$ cat config.mk
export PLATFORM = ihp-sg13g2
export DESIGN_NAME = dmem_access_ctrl
export DESIGN_NICKNAME = d
export VERILOG_FILES = /design/src/rtl/mips_pkg.sv /design/src/rtl/dmem_access_ctrl_rr_arb2.sv /design/src/rtl/dmem_access_ctrl.sv
export SDC_FILE = /design/constraint.sdc
export NUM_CORES = 1
export LEC_CHECK = 0
export ABC_AREA = 1
export BUFFER_PORTS_ARGS = -buffer_cell sg13g2_buf_1
export CORE_UTILIZATION = 44
export DETAILED_ROUTE_END_ITERATION = 8
export GPL_ROUTABILITY_DRIVEN = 1
export HOLD_SLACK_MARGIN = 0.08
export PLACE_DENSITY = 0.75
export SYNTH_ARGS = -nofsm -noshare
export SYNTH_HDL_FRONTEND = slang
export SYNTH_SLANG_ARGS = --single-unit
$ cat constraint.sdc
create_clock -name clk -period 4.1 [get_ports clk]
set_input_delay 0.82 -clock clk [delete_from_list [all_inputs] [get_ports clk]]
set_output_delay 0.82 -clock clk [all_outputs]
set_load 0.01 [all_outputs]
$ cat src/rtl/mips_pkg.sv
// Shared MIPS definitions used by the data memory access controller.
package mips_pkg;

    localparam logic [5:0] OP_LW = 6'b100011;
    localparam logic [5:0] OP_SW = 6'b101011;

    typedef enum logic [1:0] {
        IDLE,
        RD_WAIT,
        RD_DONE
    } dmem_state_t;

    typedef enum logic {
        OWN_MS,
        OWN_LD
    } dmem_owner_t;

    function automatic logic is_mem_op(input logic [5:0] op);
        return (op == OP_LW) || (op == OP_SW);
    endfunction

endpackage

$ cat src/rtl/dmem_access_ctrl_rr_arb2.sv
// Two-requester round-robin arbiter; on a conflict the side not granted last time wins.
module rr_arb2
    import mips_pkg::*;
(
    input  logic clk,
    input  logic reset,
    input  logic req_ms,
    input  logic req_ld,
    input  logic en,
    output logic gnt_ms,
    output logic gnt_ld
);

    dmem_owner_t last;

    always_comb begin
        gnt_ms = req_ms && (!req_ld || (last == OWN_LD));
        gnt_ld = req_ld && (!req_ms || (last == OWN_MS));
    end

    // Reset value OWN_LD lets the MEM stage win the first conflict.
    always_ff @(posedge clk) begin
        if (reset) begin
            last <= OWN_LD;
        end else if (en && (gnt_ms || gnt_ld)) begin
            last <= gnt_ld ? OWN_LD : OWN_MS;
        end
    end

endmodule

$ cat src/rtl/dmem_access_ctrl.sv
// Data memory sequencer: arbitrates MEM-stage lw/sw and the loader port onto a
// fixed-latency memory, and stalls the pipeline while a MEM-stage access is pending.
module dmem_access_ctrl
    import mips_pkg::*;
#(
    parameter int MEM_LAT = 2,
    parameter int ADDR_W  = 32,
    parameter int DATA_W  = 32
) (
    input  logic              clk,
    input  logic              reset,
    input  logic [5:0]        ms_opcode,
    input  logic [ADDR_W-1:0] ms_addr,
    input  logic [DATA_W-1:0] ms_wdata,
    output logic [DATA_W-1:0] ms_rdata,
    output logic              ms_stall,
    input  logic              ld_req,
    input  logic              ld_we,
    input  logic [ADDR_W-1:0] ld_addr,
    input  logic [DATA_W-1:0] ld_wdata,
    output logic              ld_gnt,
    output logic [DATA_W-1:0] ld_rdata,
    output logic              ld_rvalid,
    output logic              dm_read,
    output logic              dm_write,
    output logic [ADDR_W-1:0] dm_raddr,
    output logic [ADDR_W-1:0] dm_waddr,
    output logic [DATA_W-1:0] dm_wdata,
    input  logic [DATA_W-1:0] dm_rdata
);

    localparam int CNT_W = (MEM_LAT > 1) ? $clog2(MEM_LAT) : 1;
    localparam logic [CNT_W-1:0] CNT_INIT = CNT_W'(MEM_LAT - 1);

    dmem_state_t       state;
    dmem_owner_t       own;
    logic [CNT_W-1:0]  cnt;
    logic [ADDR_W-1:0] raddr_q;

    logic ms_req;
    logic ms_is_sw;
    logic arb_en;
    logic gnt_ms;
    logic gnt_ld;
    logic rd_gnt;

    assign ms_req   = is_mem_op(ms_opcode);
    assign ms_is_sw = (ms_opcode == OP_SW);
    assign arb_en   = !reset && (state == IDLE);

    rr_arb2 u_arb (
        .clk    (clk),
        .reset  (reset),
        .req_ms (arb_en && ms_req),
        .req_ld (arb_en && ld_req),
        .en     (arb_en),
        .gnt_ms (gnt_ms),
        .gnt_ld (gnt_ld)
    );

    assign rd_gnt = (gnt_ms && !ms_is_sw) || (gnt_ld && !ld_we);

    // Grant-cycle strobes come straight from the winner's inputs so a store
    // completes in the cycle it is presented.
    always_comb begin
        dm_read   = 1'b0;
        dm_write  = 1'b0;
        dm_raddr  = '0;
        dm_waddr  = '0;
        dm_wdata  = '0;
        ld_gnt    = 1'b0;
        ld_rvalid = 1'b0;
        ms_stall  = 1'b0;
        if (!reset) begin
            case (state)
                IDLE: begin
                    if (gnt_ms) begin
                        if (ms_is_sw) begin
                            dm_write = 1'b1;
                            dm_waddr = ms_addr;
                            dm_wdata = ms_wdata;
                        end else begin
                            dm_read  = 1'b1;
                            dm_raddr = ms_addr;
                        end
                    end else if (gnt_ld) begin
                        ld_gnt = 1'b1;
                        if (ld_we) begin
                            dm_write = 1'b1;
                            dm_waddr = ld_addr;
                            dm_wdata = ld_wdata;
                        end else begin
                            dm_read  = 1'b1;
                            dm_raddr = ld_addr;
                        end
                    end
                end
                RD_WAIT: begin
                    dm_read  = 1'b1;
                    dm_raddr = raddr_q;
                end
                RD_DONE: begin
                    ld_rvalid = (own == OWN_LD);
                end
                default: ;
            endcase
            ms_stall = ms_req
                    && !((state == IDLE) && gnt_ms && ms_is_sw)
                    && !((state == RD_DONE) && (own == OWN_MS));
        end
    end

    always_ff @(posedge clk) begin
        if (reset) begin
            state    <= IDLE;
            own      <= OWN_MS;
            cnt      <= '0;
            raddr_q  <= '0;
            ms_rdata <= '0;
            ld_rdata <= '0;
        end else begin
            case (state)
                IDLE: begin
                    if (rd_gnt) begin
                        state   <= RD_WAIT;
                        cnt     <= CNT_INIT;
                        own     <= gnt_ms ? OWN_MS : OWN_LD;
                        raddr_q <= gnt_ms ? ms_addr : ld_addr;
                    end
                end
                RD_WAIT: begin
                    if (cnt == '0) begin
                        if (own == OWN_MS) begin
                            ms_rdata <= dm_rdata;
                        end else begin
                            ld_rdata <= dm_rdata;
                        end
                        state <= RD_DONE;
                    end else begin
                        cnt <= cnt - 1'b1;
                    end
                end
                RD_DONE: begin
                    state <= IDLE;
                end
                default: begin
                    state <= IDLE;
                end
            endcase
        end
    end

endmodule

# [Yosys cells after proc, flatten, opt, wreduce, memory -nomap -nowiden]
# Index checks and enable logic that the tools add are counted.
[op_classes] bitwise=3 n_mux=45 addsub=1 n_reduce_logical=32 n_eq_ne=6
[ops] operator="32-bit two-way mux" count=18
[ops] operator="32-bit one-hot mux with 2 select lines" count=1
[ops] operator="1-bit two-way mux" count=21
[ops] operator="1-bit logical AND" count=13
[ops] operator="6-bit == test (second input constant)" count=2
[ops] operator="1-bit logical NOT" count=7
[ops] operator="2-bit AND reduction" count=3
[ops] operator="3-bit AND reduction" count=2
[ops] operator="1-bit logical OR" count=5
[ops] operator="2-bit two-way mux" count=2
[ops] operator="2-bit inequality test (second input constant)" count=2
[ops] operator="1-bit one-hot mux with 2 select lines" count=2
[ops] operator="2-bit one-hot mux with 2 select lines" count=1
[ops] operator="1-bit NOT" count=3
[ops] operator="2-bit by 1-bit == test with 1-bit output (second input constant)" count=1
[ops] operator="2-bit == test (second input constant)" count=1
[ops] operator="2-bit logical NOT" count=1
[ops] operator="2-bit nonzero test" count=1
[ops] operator="1-bit subtractor (second input constant)" count=1
[totals] elab_cells=94 regBits=101

# [Depth between registers and ports, before layout]
# Gate-level depths: netlist of run 1.
[depth] depth_word=12 ltp_mapped=12

# [By module]
# A second synthesis of run 1 with hierarchy kept.
[hier_totals] hier_cells=879 area_unflattened_um2=11612.2
[by_module_without_submodules] module="dmem_access_ctrl" cells_per_inst=867 n_inst=1 area_each_um2=11476.1 seq_area_each_um2=4898.9
[by_module_without_submodules] module="rr_arb2" cells_per_inst=12 n_inst=1 area_each_um2=136.1 seq_area_each_um2=49.0

# [Worst setup path after synthesis of run 1]
# Ideal clock, no wire load.
[synth_timing] path_kind="input -> output" startpoint="input reset" endpoint="output dm_raddr[4]" arrival_ns=1.645 path_stages=12 setup_slack_ns=1.635 cell_sequence="buf_8 inv_8 nand3_1 nor2b_2 buf_4 nand3_1 buf_4 inv_2 buf_8 nand2_1 nor2b_1 nor2b_1"
[synth_between] elab_chain_len=10
[synth_lines] item="start: declaration" line_no="dmem_access_ctrl.sv:11" source="input logic reset,"
[synth_lines] item="1-bit logical NOT"
[synth_lines] item="1-bit logical AND" line_no="dmem_access_ctrl.sv:49" source="assign arb_en = !reset && (state == IDLE);"
[synth_lines] item="1-bit logical AND" line_no="dmem_access_ctrl.sv:54" source=".req_ms (arb_en && ms_req),"
[synth_lines] item="1-bit logical NOT" line_no="dmem_access_ctrl_rr_arb2.sv:18" source="gnt_ld = req_ld && (!req_ms || (last == OWN_MS));"
[synth_lines] item="1-bit logical OR" line_no="dmem_access_ctrl_rr_arb2.sv:18"
[synth_lines] item="1-bit logical AND" line_no="dmem_access_ctrl_rr_arb2.sv:18"
[synth_lines] item="32-bit two-way mux" line_no="dmem_access_ctrl.sv:86" source="end else if (gnt_ld) begin"
[synth_lines] item="32-bit two-way mux" line_no="dmem_access_ctrl.sv:77" source="if (gnt_ms) begin"
[synth_lines] item="32-bit one-hot mux with 2 select lines" line_no="dmem_access_ctrl.sv:75" source="case (state)"
[synth_lines] item="32-bit two-way mux *" line_no="dmem_access_ctrl.sv:74" source="if (!reset) begin"
[synth_lines] item="end: declaration" line_no="dmem_access_ctrl.sv:26" source="output logic [ADDR_W-1:0] dm_raddr,"
# Every way passes the cells marked *; elsewhere a longest branch is shown, timed or not.

# [Worst setup path in the final report of run 1]
[layout_timing] startpoint="input reset" endpoint="output dm_waddr[8]"
[layout_between] elab_chain_len=10
[layout_lines] item="1-bit logical NOT"
[layout_lines] item="1-bit logical AND" line_no="dmem_access_ctrl.sv:49"
[layout_lines] item="1-bit logical AND" line_no="dmem_access_ctrl.sv:54"
[layout_lines] item="1-bit logical NOT" line_no="dmem_access_ctrl_rr_arb2.sv:18"
[layout_lines] item="1-bit logical OR" line_no="dmem_access_ctrl_rr_arb2.sv:18"
[layout_lines] item="1-bit logical AND" line_no="dmem_access_ctrl_rr_arb2.sv:18"
[layout_lines] item="32-bit two-way mux" line_no="dmem_access_ctrl.sv:86"
[layout_lines] item="32-bit two-way mux" line_no="dmem_access_ctrl.sv:77"
[layout_lines] item="32-bit two-way mux" line_no="dmem_access_ctrl.sv:75"
[layout_lines] item="32-bit two-way mux *" line_no="dmem_access_ctrl.sv:74"
[layout_lines] item="end: declaration" line_no="dmem_access_ctrl.sv:27" source="output logic [ADDR_W-1:0] dm_waddr,"
# Marked as above.

==> results of run 1 <==
## logic make-up after synthesis
| kind of cell | count (synthesis) |
|---|---|
| and+or+nand+nor | 414 |
| AOI/OAI and AO/OA | 247 |
| buffers and inverters | 215 |
| DFF | 101 |
| other | 1 |
## layout make-up
cell class | instances | area, um^2 | share of cell area (%)
repair buffers | 436 | 3164 | 19.64
clock buffers | 17 | 749.3 | 4.651
flip-flops and latches | 101 | 4948 | 30.71
inverters | 140 | 783.8 | 4.865
clock inverters | 11 | 59.88 | 0.3716
multi-input cells | 661 | 5674 | 35.21
tie cells | 101 | 733.0 | 4.550
## metrics by stage
stage,worst slack (ns),hold slack [ns]
finish,0.9091,0.2812
global route,0.7131,0.2949
CTS,0.8579,0.2708
detailed placement,0.8691,0.2763
global placement,0.9973,0.2733
floorplan,1.635,0.2642
## report_power, final
group          switching (mW)  internal, mW
Sequential             0.0108          1.38
Clock                   0.295         0.592
Combinational           0.144        0.0839
## per-layer routing
metal,up-vias,wire (um)
Metal1,4027,-
Metal2,3295,16410
Metal3,168,14820
Metal4,0,1077
Metal5,-,0
## state kept, by name (all words and copies together), names as in the netlist
name and cells:
ld_rdata 32, u_arb.last 1, ms_rdata 32, raddr_q 32
cnt 1, own 1, state 2
## cells in the final DEF (no fill, tap or decap)
| master | count |
|---|---|
| a21o_1 | 1 |
| nand3b_1 | 30 |
| nand4_1 | 16 |
| dfrbpq_1 | 101 |
| nand2_2 | 1 |
| nor2_2 | 30 |
| buf_8 | 1 |
| nor3_1 | 4 |
| inv_1 | 147 |
| buf_16 | 16 |
| nor3_2 | 1 |
| nand2b_1 | 2 |
| buf_1 | 436 |
| nand2_1 | 203 |
| nand3_1 | 8 |
| tiehi | 101 |
| a21oi_1 | 89 |
| inv_8 | 1 |
| nor2_1 | 93 |
| nor2b_2 | 2 |
| nor2b_1 | 23 |
| inv_4 | 1 |
| inv_2 | 2 |
| nor4_1 | 1 |
| o21ai_1 | 157 |
## path summary, 6_finish.rpt
kind	from	end	slack (ns)	cells past startpoint
worst min register to register	cnt	state[1]	0.28	1
worst max register to register	state[0]	raddr_q[13]	1.96	13
worst max-delay path	reset	dm_waddr[8]	0.91	10
worst min-delay path	cnt	state[1]	0.28	1
==> metrics, run 1 <==
largest family of logic cells by synthesized area=simple AND/OR/NAND/NOR gates; maximum vdd drop=about 2.2 mV; WP buf/inv=6; CP Max Fanout=8; Residual DRC=0; power density over cell area=155.4 nW/um^2; Fin. Hold Viols=0; crit path DAT=2.37 ns; simple-gate share of the synthesized area=27.81%; Overflow after GRT=0; total wire length=32.31 mm; largest net degree at the start of global routing=17; Die H=about 200 um; initial core utilization=between 40% and 50%; Cells after DPL=1439; CTS buffer count=17; Critical Path RT=3.28 ns; TAP cells=0; Mapped Area=~12000 um^2; Antenna diodes=0; DP Wirelength=roughly 27 mm; hold buffer count at CTS=0; Final Setup Violations=0; xor/xnor share of the synthesized area=0%; H-tree depth=4; Core Util, Final=59.34%; initial antenna violation count=0; kind of critical path=input port to output pin; final-report max-slew violation count=0; Synth Flop Type=dfrbpq_1; # IOs=approximately 340; Final Power=2.504 mW; Metal3 Use GR=17.04%; synthesized area per cell=roughly 13 um^2; Layout Nets=1628; vias per cell=5.106; max-fanout violation count=1; via count=7490; Max Freq=313.4 MHz; Worst-Skew Late Latency=0.31 ns; CP cell instances=buf_1 > nor3_2 > nand3_1 > nor2_2 > inv_2 > buf_1 > buf_1 > buf_1 > o21ai_1 > buf_1; # clock sinks=101; Routability Congestion=0.6120; design area=16110 um^2; slowest cell on the critical path=nand3_1; Worst Setup Start Kind=input port; clock skew=0.01471 ns; CTS tree=built; Most Used Layer, Global Route=Metal2; clock-pin slew on the worst setup and hold paths=0.03 ns; Area contributors post-synth=dfrbpq_1 40%, nand2_1 12%, o21ai_1 12%; grt Metal2 use=25.33%; CP Capture Type=output pin; warnings from Yosys=1; RSZ-0062 raised after global routing=no; die footprint=approximately 41000 um^2; DRT iter0 DRCs=441; register area share after synthesis=40.13%; run status=finished with violations; worst hold path type=flip-flop to flip-flop; Antenna Violating Nets Remaining=0; distinct cell type count after synthesis=26; Final period util=77.83%; Cells after Synth=a little under 1k; Setup TNS=0 ns; critical path's top delay family=buffers and inverters; most frequent CP cell=buf_1; Placeable Area=27150 um^2; Metal4 GRT Util=less than 1%; Max transition margin=79.56%; mux contribution to synthesized area=0%; failing checks=fanout limit; Final Non-Filler Cells=between 1k and 1.5k; maxcap violations=0; FILL cells=roughly 1.6k; top cell type's share of synthesized area=40.13%; setup bufs post-CTS=0; vias in the first global route=~7.6k; complex-gate fraction of the synthesized area=18.20%; Leak=760.4 nW; Tmin final=roughly 3.2 ns; GRT Overall Usage=10.39%; Area after DPL=15300 um^2; top cells by count, synth=203 x nand2_1, 157 x o21ai_1, 136 x inv_1, 101 x dfrbpq_1, 93 x nor2_1; first-pass GRT wire length=50.03 mm; share of layout cells above drive strength 1=under 10%; die width=between 200 and 250 um; root buf cell=buf_8; row cnt=43; max incr delay on CP=0.25 ns; Slew @ Worst Pin=0.5125 ns; Port Buffers=334; Layout Area Growth over Synthesis=30.68%; DR pass1 iterations=5; DR WL/cell=22.02 um; post-CTS sizing=0; post-synthesis register bit count=between 100 and 150; Longest Clk Path Bufs=2; Yosys top cell by area=dfrbpq_1; count leader, synth=nand2_1
Note: power is estimated with default switching activity, not from simulation.
==> inputs of run 2 (changes only) <==
--- a/config.mk
+++ b/config.mk
@@ -5,13 +5,13 @@
 export SDC_FILE = /design/constraint.sdc
 export NUM_CORES = 1
 export LEC_CHECK = 0
-export ABC_AREA = 1
+export ABC_AREA = 0
 export BUFFER_PORTS_ARGS = -buffer_cell sg13g2_buf_1
 export CORE_UTILIZATION = 44
 export DETAILED_ROUTE_END_ITERATION = 8
 export GPL_ROUTABILITY_DRIVEN = 1
 export HOLD_SLACK_MARGIN = 0.08
-export PLACE_DENSITY = 0.75
+export PLACE_DENSITY = 0.79
 export SYNTH_ARGS = -nofsm -noshare
 export SYNTH_HDL_FRONTEND = slang
 export SYNTH_SLANG_ARGS = --single-unit
==> constraint.sdc (replaced) <==
create_clock -name clk -period 3.3 [get_ports clk]
set_input_delay 0.66 -clock clk [delete_from_list [all_inputs] [get_ports clk]]
set_output_delay 0.66 -clock clk [all_outputs]
set_load 0.01 [all_outputs]
==> metrics, run 2 <==
root buf cell=buf_8; largest net degree at the start of global routing=17; final-report max-slew violation count=0; die footprint=34200 um^2; top cell type's share of synthesized area=roughly half; max-fanout violation count=1; Cells after Synth=652; post-synthesis register bit count=101; distinct cell type count after synthesis=24; DR pass1 iterations=4; power density over cell area=223.1 nW/um^2; warnings from Yosys=1; RSZ-0062 raised after global routing=no; GRT Overall Usage=between 10% and 20%; Setup TNS=0 ns; Fin. Hold Viols=0; CP Max Fanout=8; clock-pin slew on the worst setup and hold paths=0.03 ns; failing checks=fanout limit; worst hold path type=flip-flop to flip-flop; hold buffer count at CTS=0; Critical Path RT=2.64 ns; Leak=585.2 nW; Slew @ Worst Pin=approximately 0.23 ns; Layout Nets=~1.3k; Worst Setup Start Kind=input port; maximum vdd drop=13.74 mV; Antenna Violating Nets Remaining=0; Synth Flop Type=dfrbpq_1; clock skew=between 0.003 and 0.004 ns; maxcap violations=0; Routability Congestion=0.6678; CP cell instances=buf_1 > or3_1 > or2_1 > nor3_2 > buf_2 > buf_1 > a22oi_1 > o21ai_1 > buf_1; synthesized area per cell=15.17 um^2; Area after DPL=between 10000 and 15000 um^2; Final Setup Violations=0; row cnt=39; Die H=184.9 um; slowest cell on the critical path=or3_1; Max Freq=369.1 MHz; kind of critical path=input port to output pin; Max transition margin=between 90% and 100%; Metal4 GRT Util=less than 1%; DR WL/cell=24.59 um; share of layout cells above drive strength 1=2.203%; top cells by count, synth=132 x nand2_1, 101 x dfrbpq_1, 97 x a22oi_1, 72 x inv_1, 67 x a21oi_1; Largest regs=ld_rdata x32, ms_rdata x32, raddr_q x32; max incr delay on CP=0.21 ns; first-pass GRT wire length=approximately 42 mm; CTS buffer count=17; setup bufs post-CTS=0; Area contributors post-synth=dfrbpq_1 50%, a22oi_1 11%, nand2_1 9.7%; Most Used Layer, Global Route=Metal2; commonest non-fill, non-tap cells in the layout=410 x buf_1, 132 x nand2_1, 101 x dfrbpq_1, 101 x tiehi, 97 x a22oi_1; CTS tree=built; CP Capture Type=output pin; Metal3 Use GR=between 10% and 20%; Port Buffers=between 300 and 400; register area share after synthesis=50.04%; Residual DRC=0; # clock sinks=101; most frequent CP cell=buf_1; initial core utilization=between 40% and 50%; total wire length=27.91 mm; count leader, synth=nand2_1; Worst-Skew Late Latency=around 0.30 ns; Tmin final=between 2 and 3 ns; Mapped Area=roughly 10000 um^2; Antenna diodes=0; Layout Area Growth over Synthesis=38.61%; design area=13710 um^2; Final period util=82.11%; run status=finished with violations; Yosys top cell by area=dfrbpq_1; Longest Clk Path Bufs=2; grt Metal2 use=25.49%; H-tree depth=4; vias per cell=roughly 5.3; Placeable Area=22010 um^2; initial antenna violation count=0; Overflow after GRT=0; crit path DAT=2.05 ns; DRT iter0 DRCs=353; via count=5977; vias in the first global route=slightly above 6k; # IOs=335; TAP cells=0; DP Wirelength=24.01 mm; commonest non-fill, non-tap cell in the layout=buf_1; post-CTS sizing=0; die width=about 180 um
[run 2: cell families after synthesis]
logic type / share of synthesized area [%]
compound gates: 23.03
buf+inv: 11.05
flops: 50.04
other cells: 0.07339
simple gates: 15.82
[run 2: layout make-up]
type | count | area, um^2
repair buffers | 411 | 2985
clock buffers | 17 | 749.3
clock inverters | 11 | 59.88
flip-flops and latches | 101 | 4948
inverters | 72 | 391.9
fillers | 1174 | 8295
tie cells | 101 | 733.0
multi-input cells | 422 | 3845
[run 2: report_power, final]
part	internal, mW	switching [mW]
Clock	0.735	0.360
Combinational	0.0909	0.147
Sequential	1.71	0.0115
[run 2: final timing paths]
path | startpoint | endpoint | slack (ns) | cells after the start
min reg2reg | ld_rdata[8] | ld_rdata[8] | 0.30 | 2
max | reset | dm_raddr[29] | 0.59 | 9
max reg2reg | state[0] | raddr_q[22] | 1.46 | 8
min | ld_rdata[8] | ld_rdata[8] | 0.30 | 2
[run 2: metal layers]
metal   up-vias  wire, um
Metal5        -         0
Metal4        0       863
Metal3      127     13190
Metal2     2698     13860
Metal1     3152         -
[run 2: worst max-delay path, delay by kind of cell]
kind                   cells  cell delay (ns)
AO/OA/AOI/OAI              2             0.21
AND/OR/NAND/NOR            3             0.60
buffers and inverters      4             0.59
[run 2: metrics by stage]
stage	total power [mW]	worst slack (ns)	hold WS, ns	utilization [%]	std cells
floorplan	1.863	1.096	0.2775	-	752
global placement	1.971	0.6586	0.2841	58.63	1107
detailed placement	1.975	0.6069	0.2882	58.63	1107
CTS	3.077	0.6016	0.2963	62.31	1135
global route	3.149	0.4666	0.3066	62.31	1135
finish	3.058	0.5903	0.2960	62.31	1135
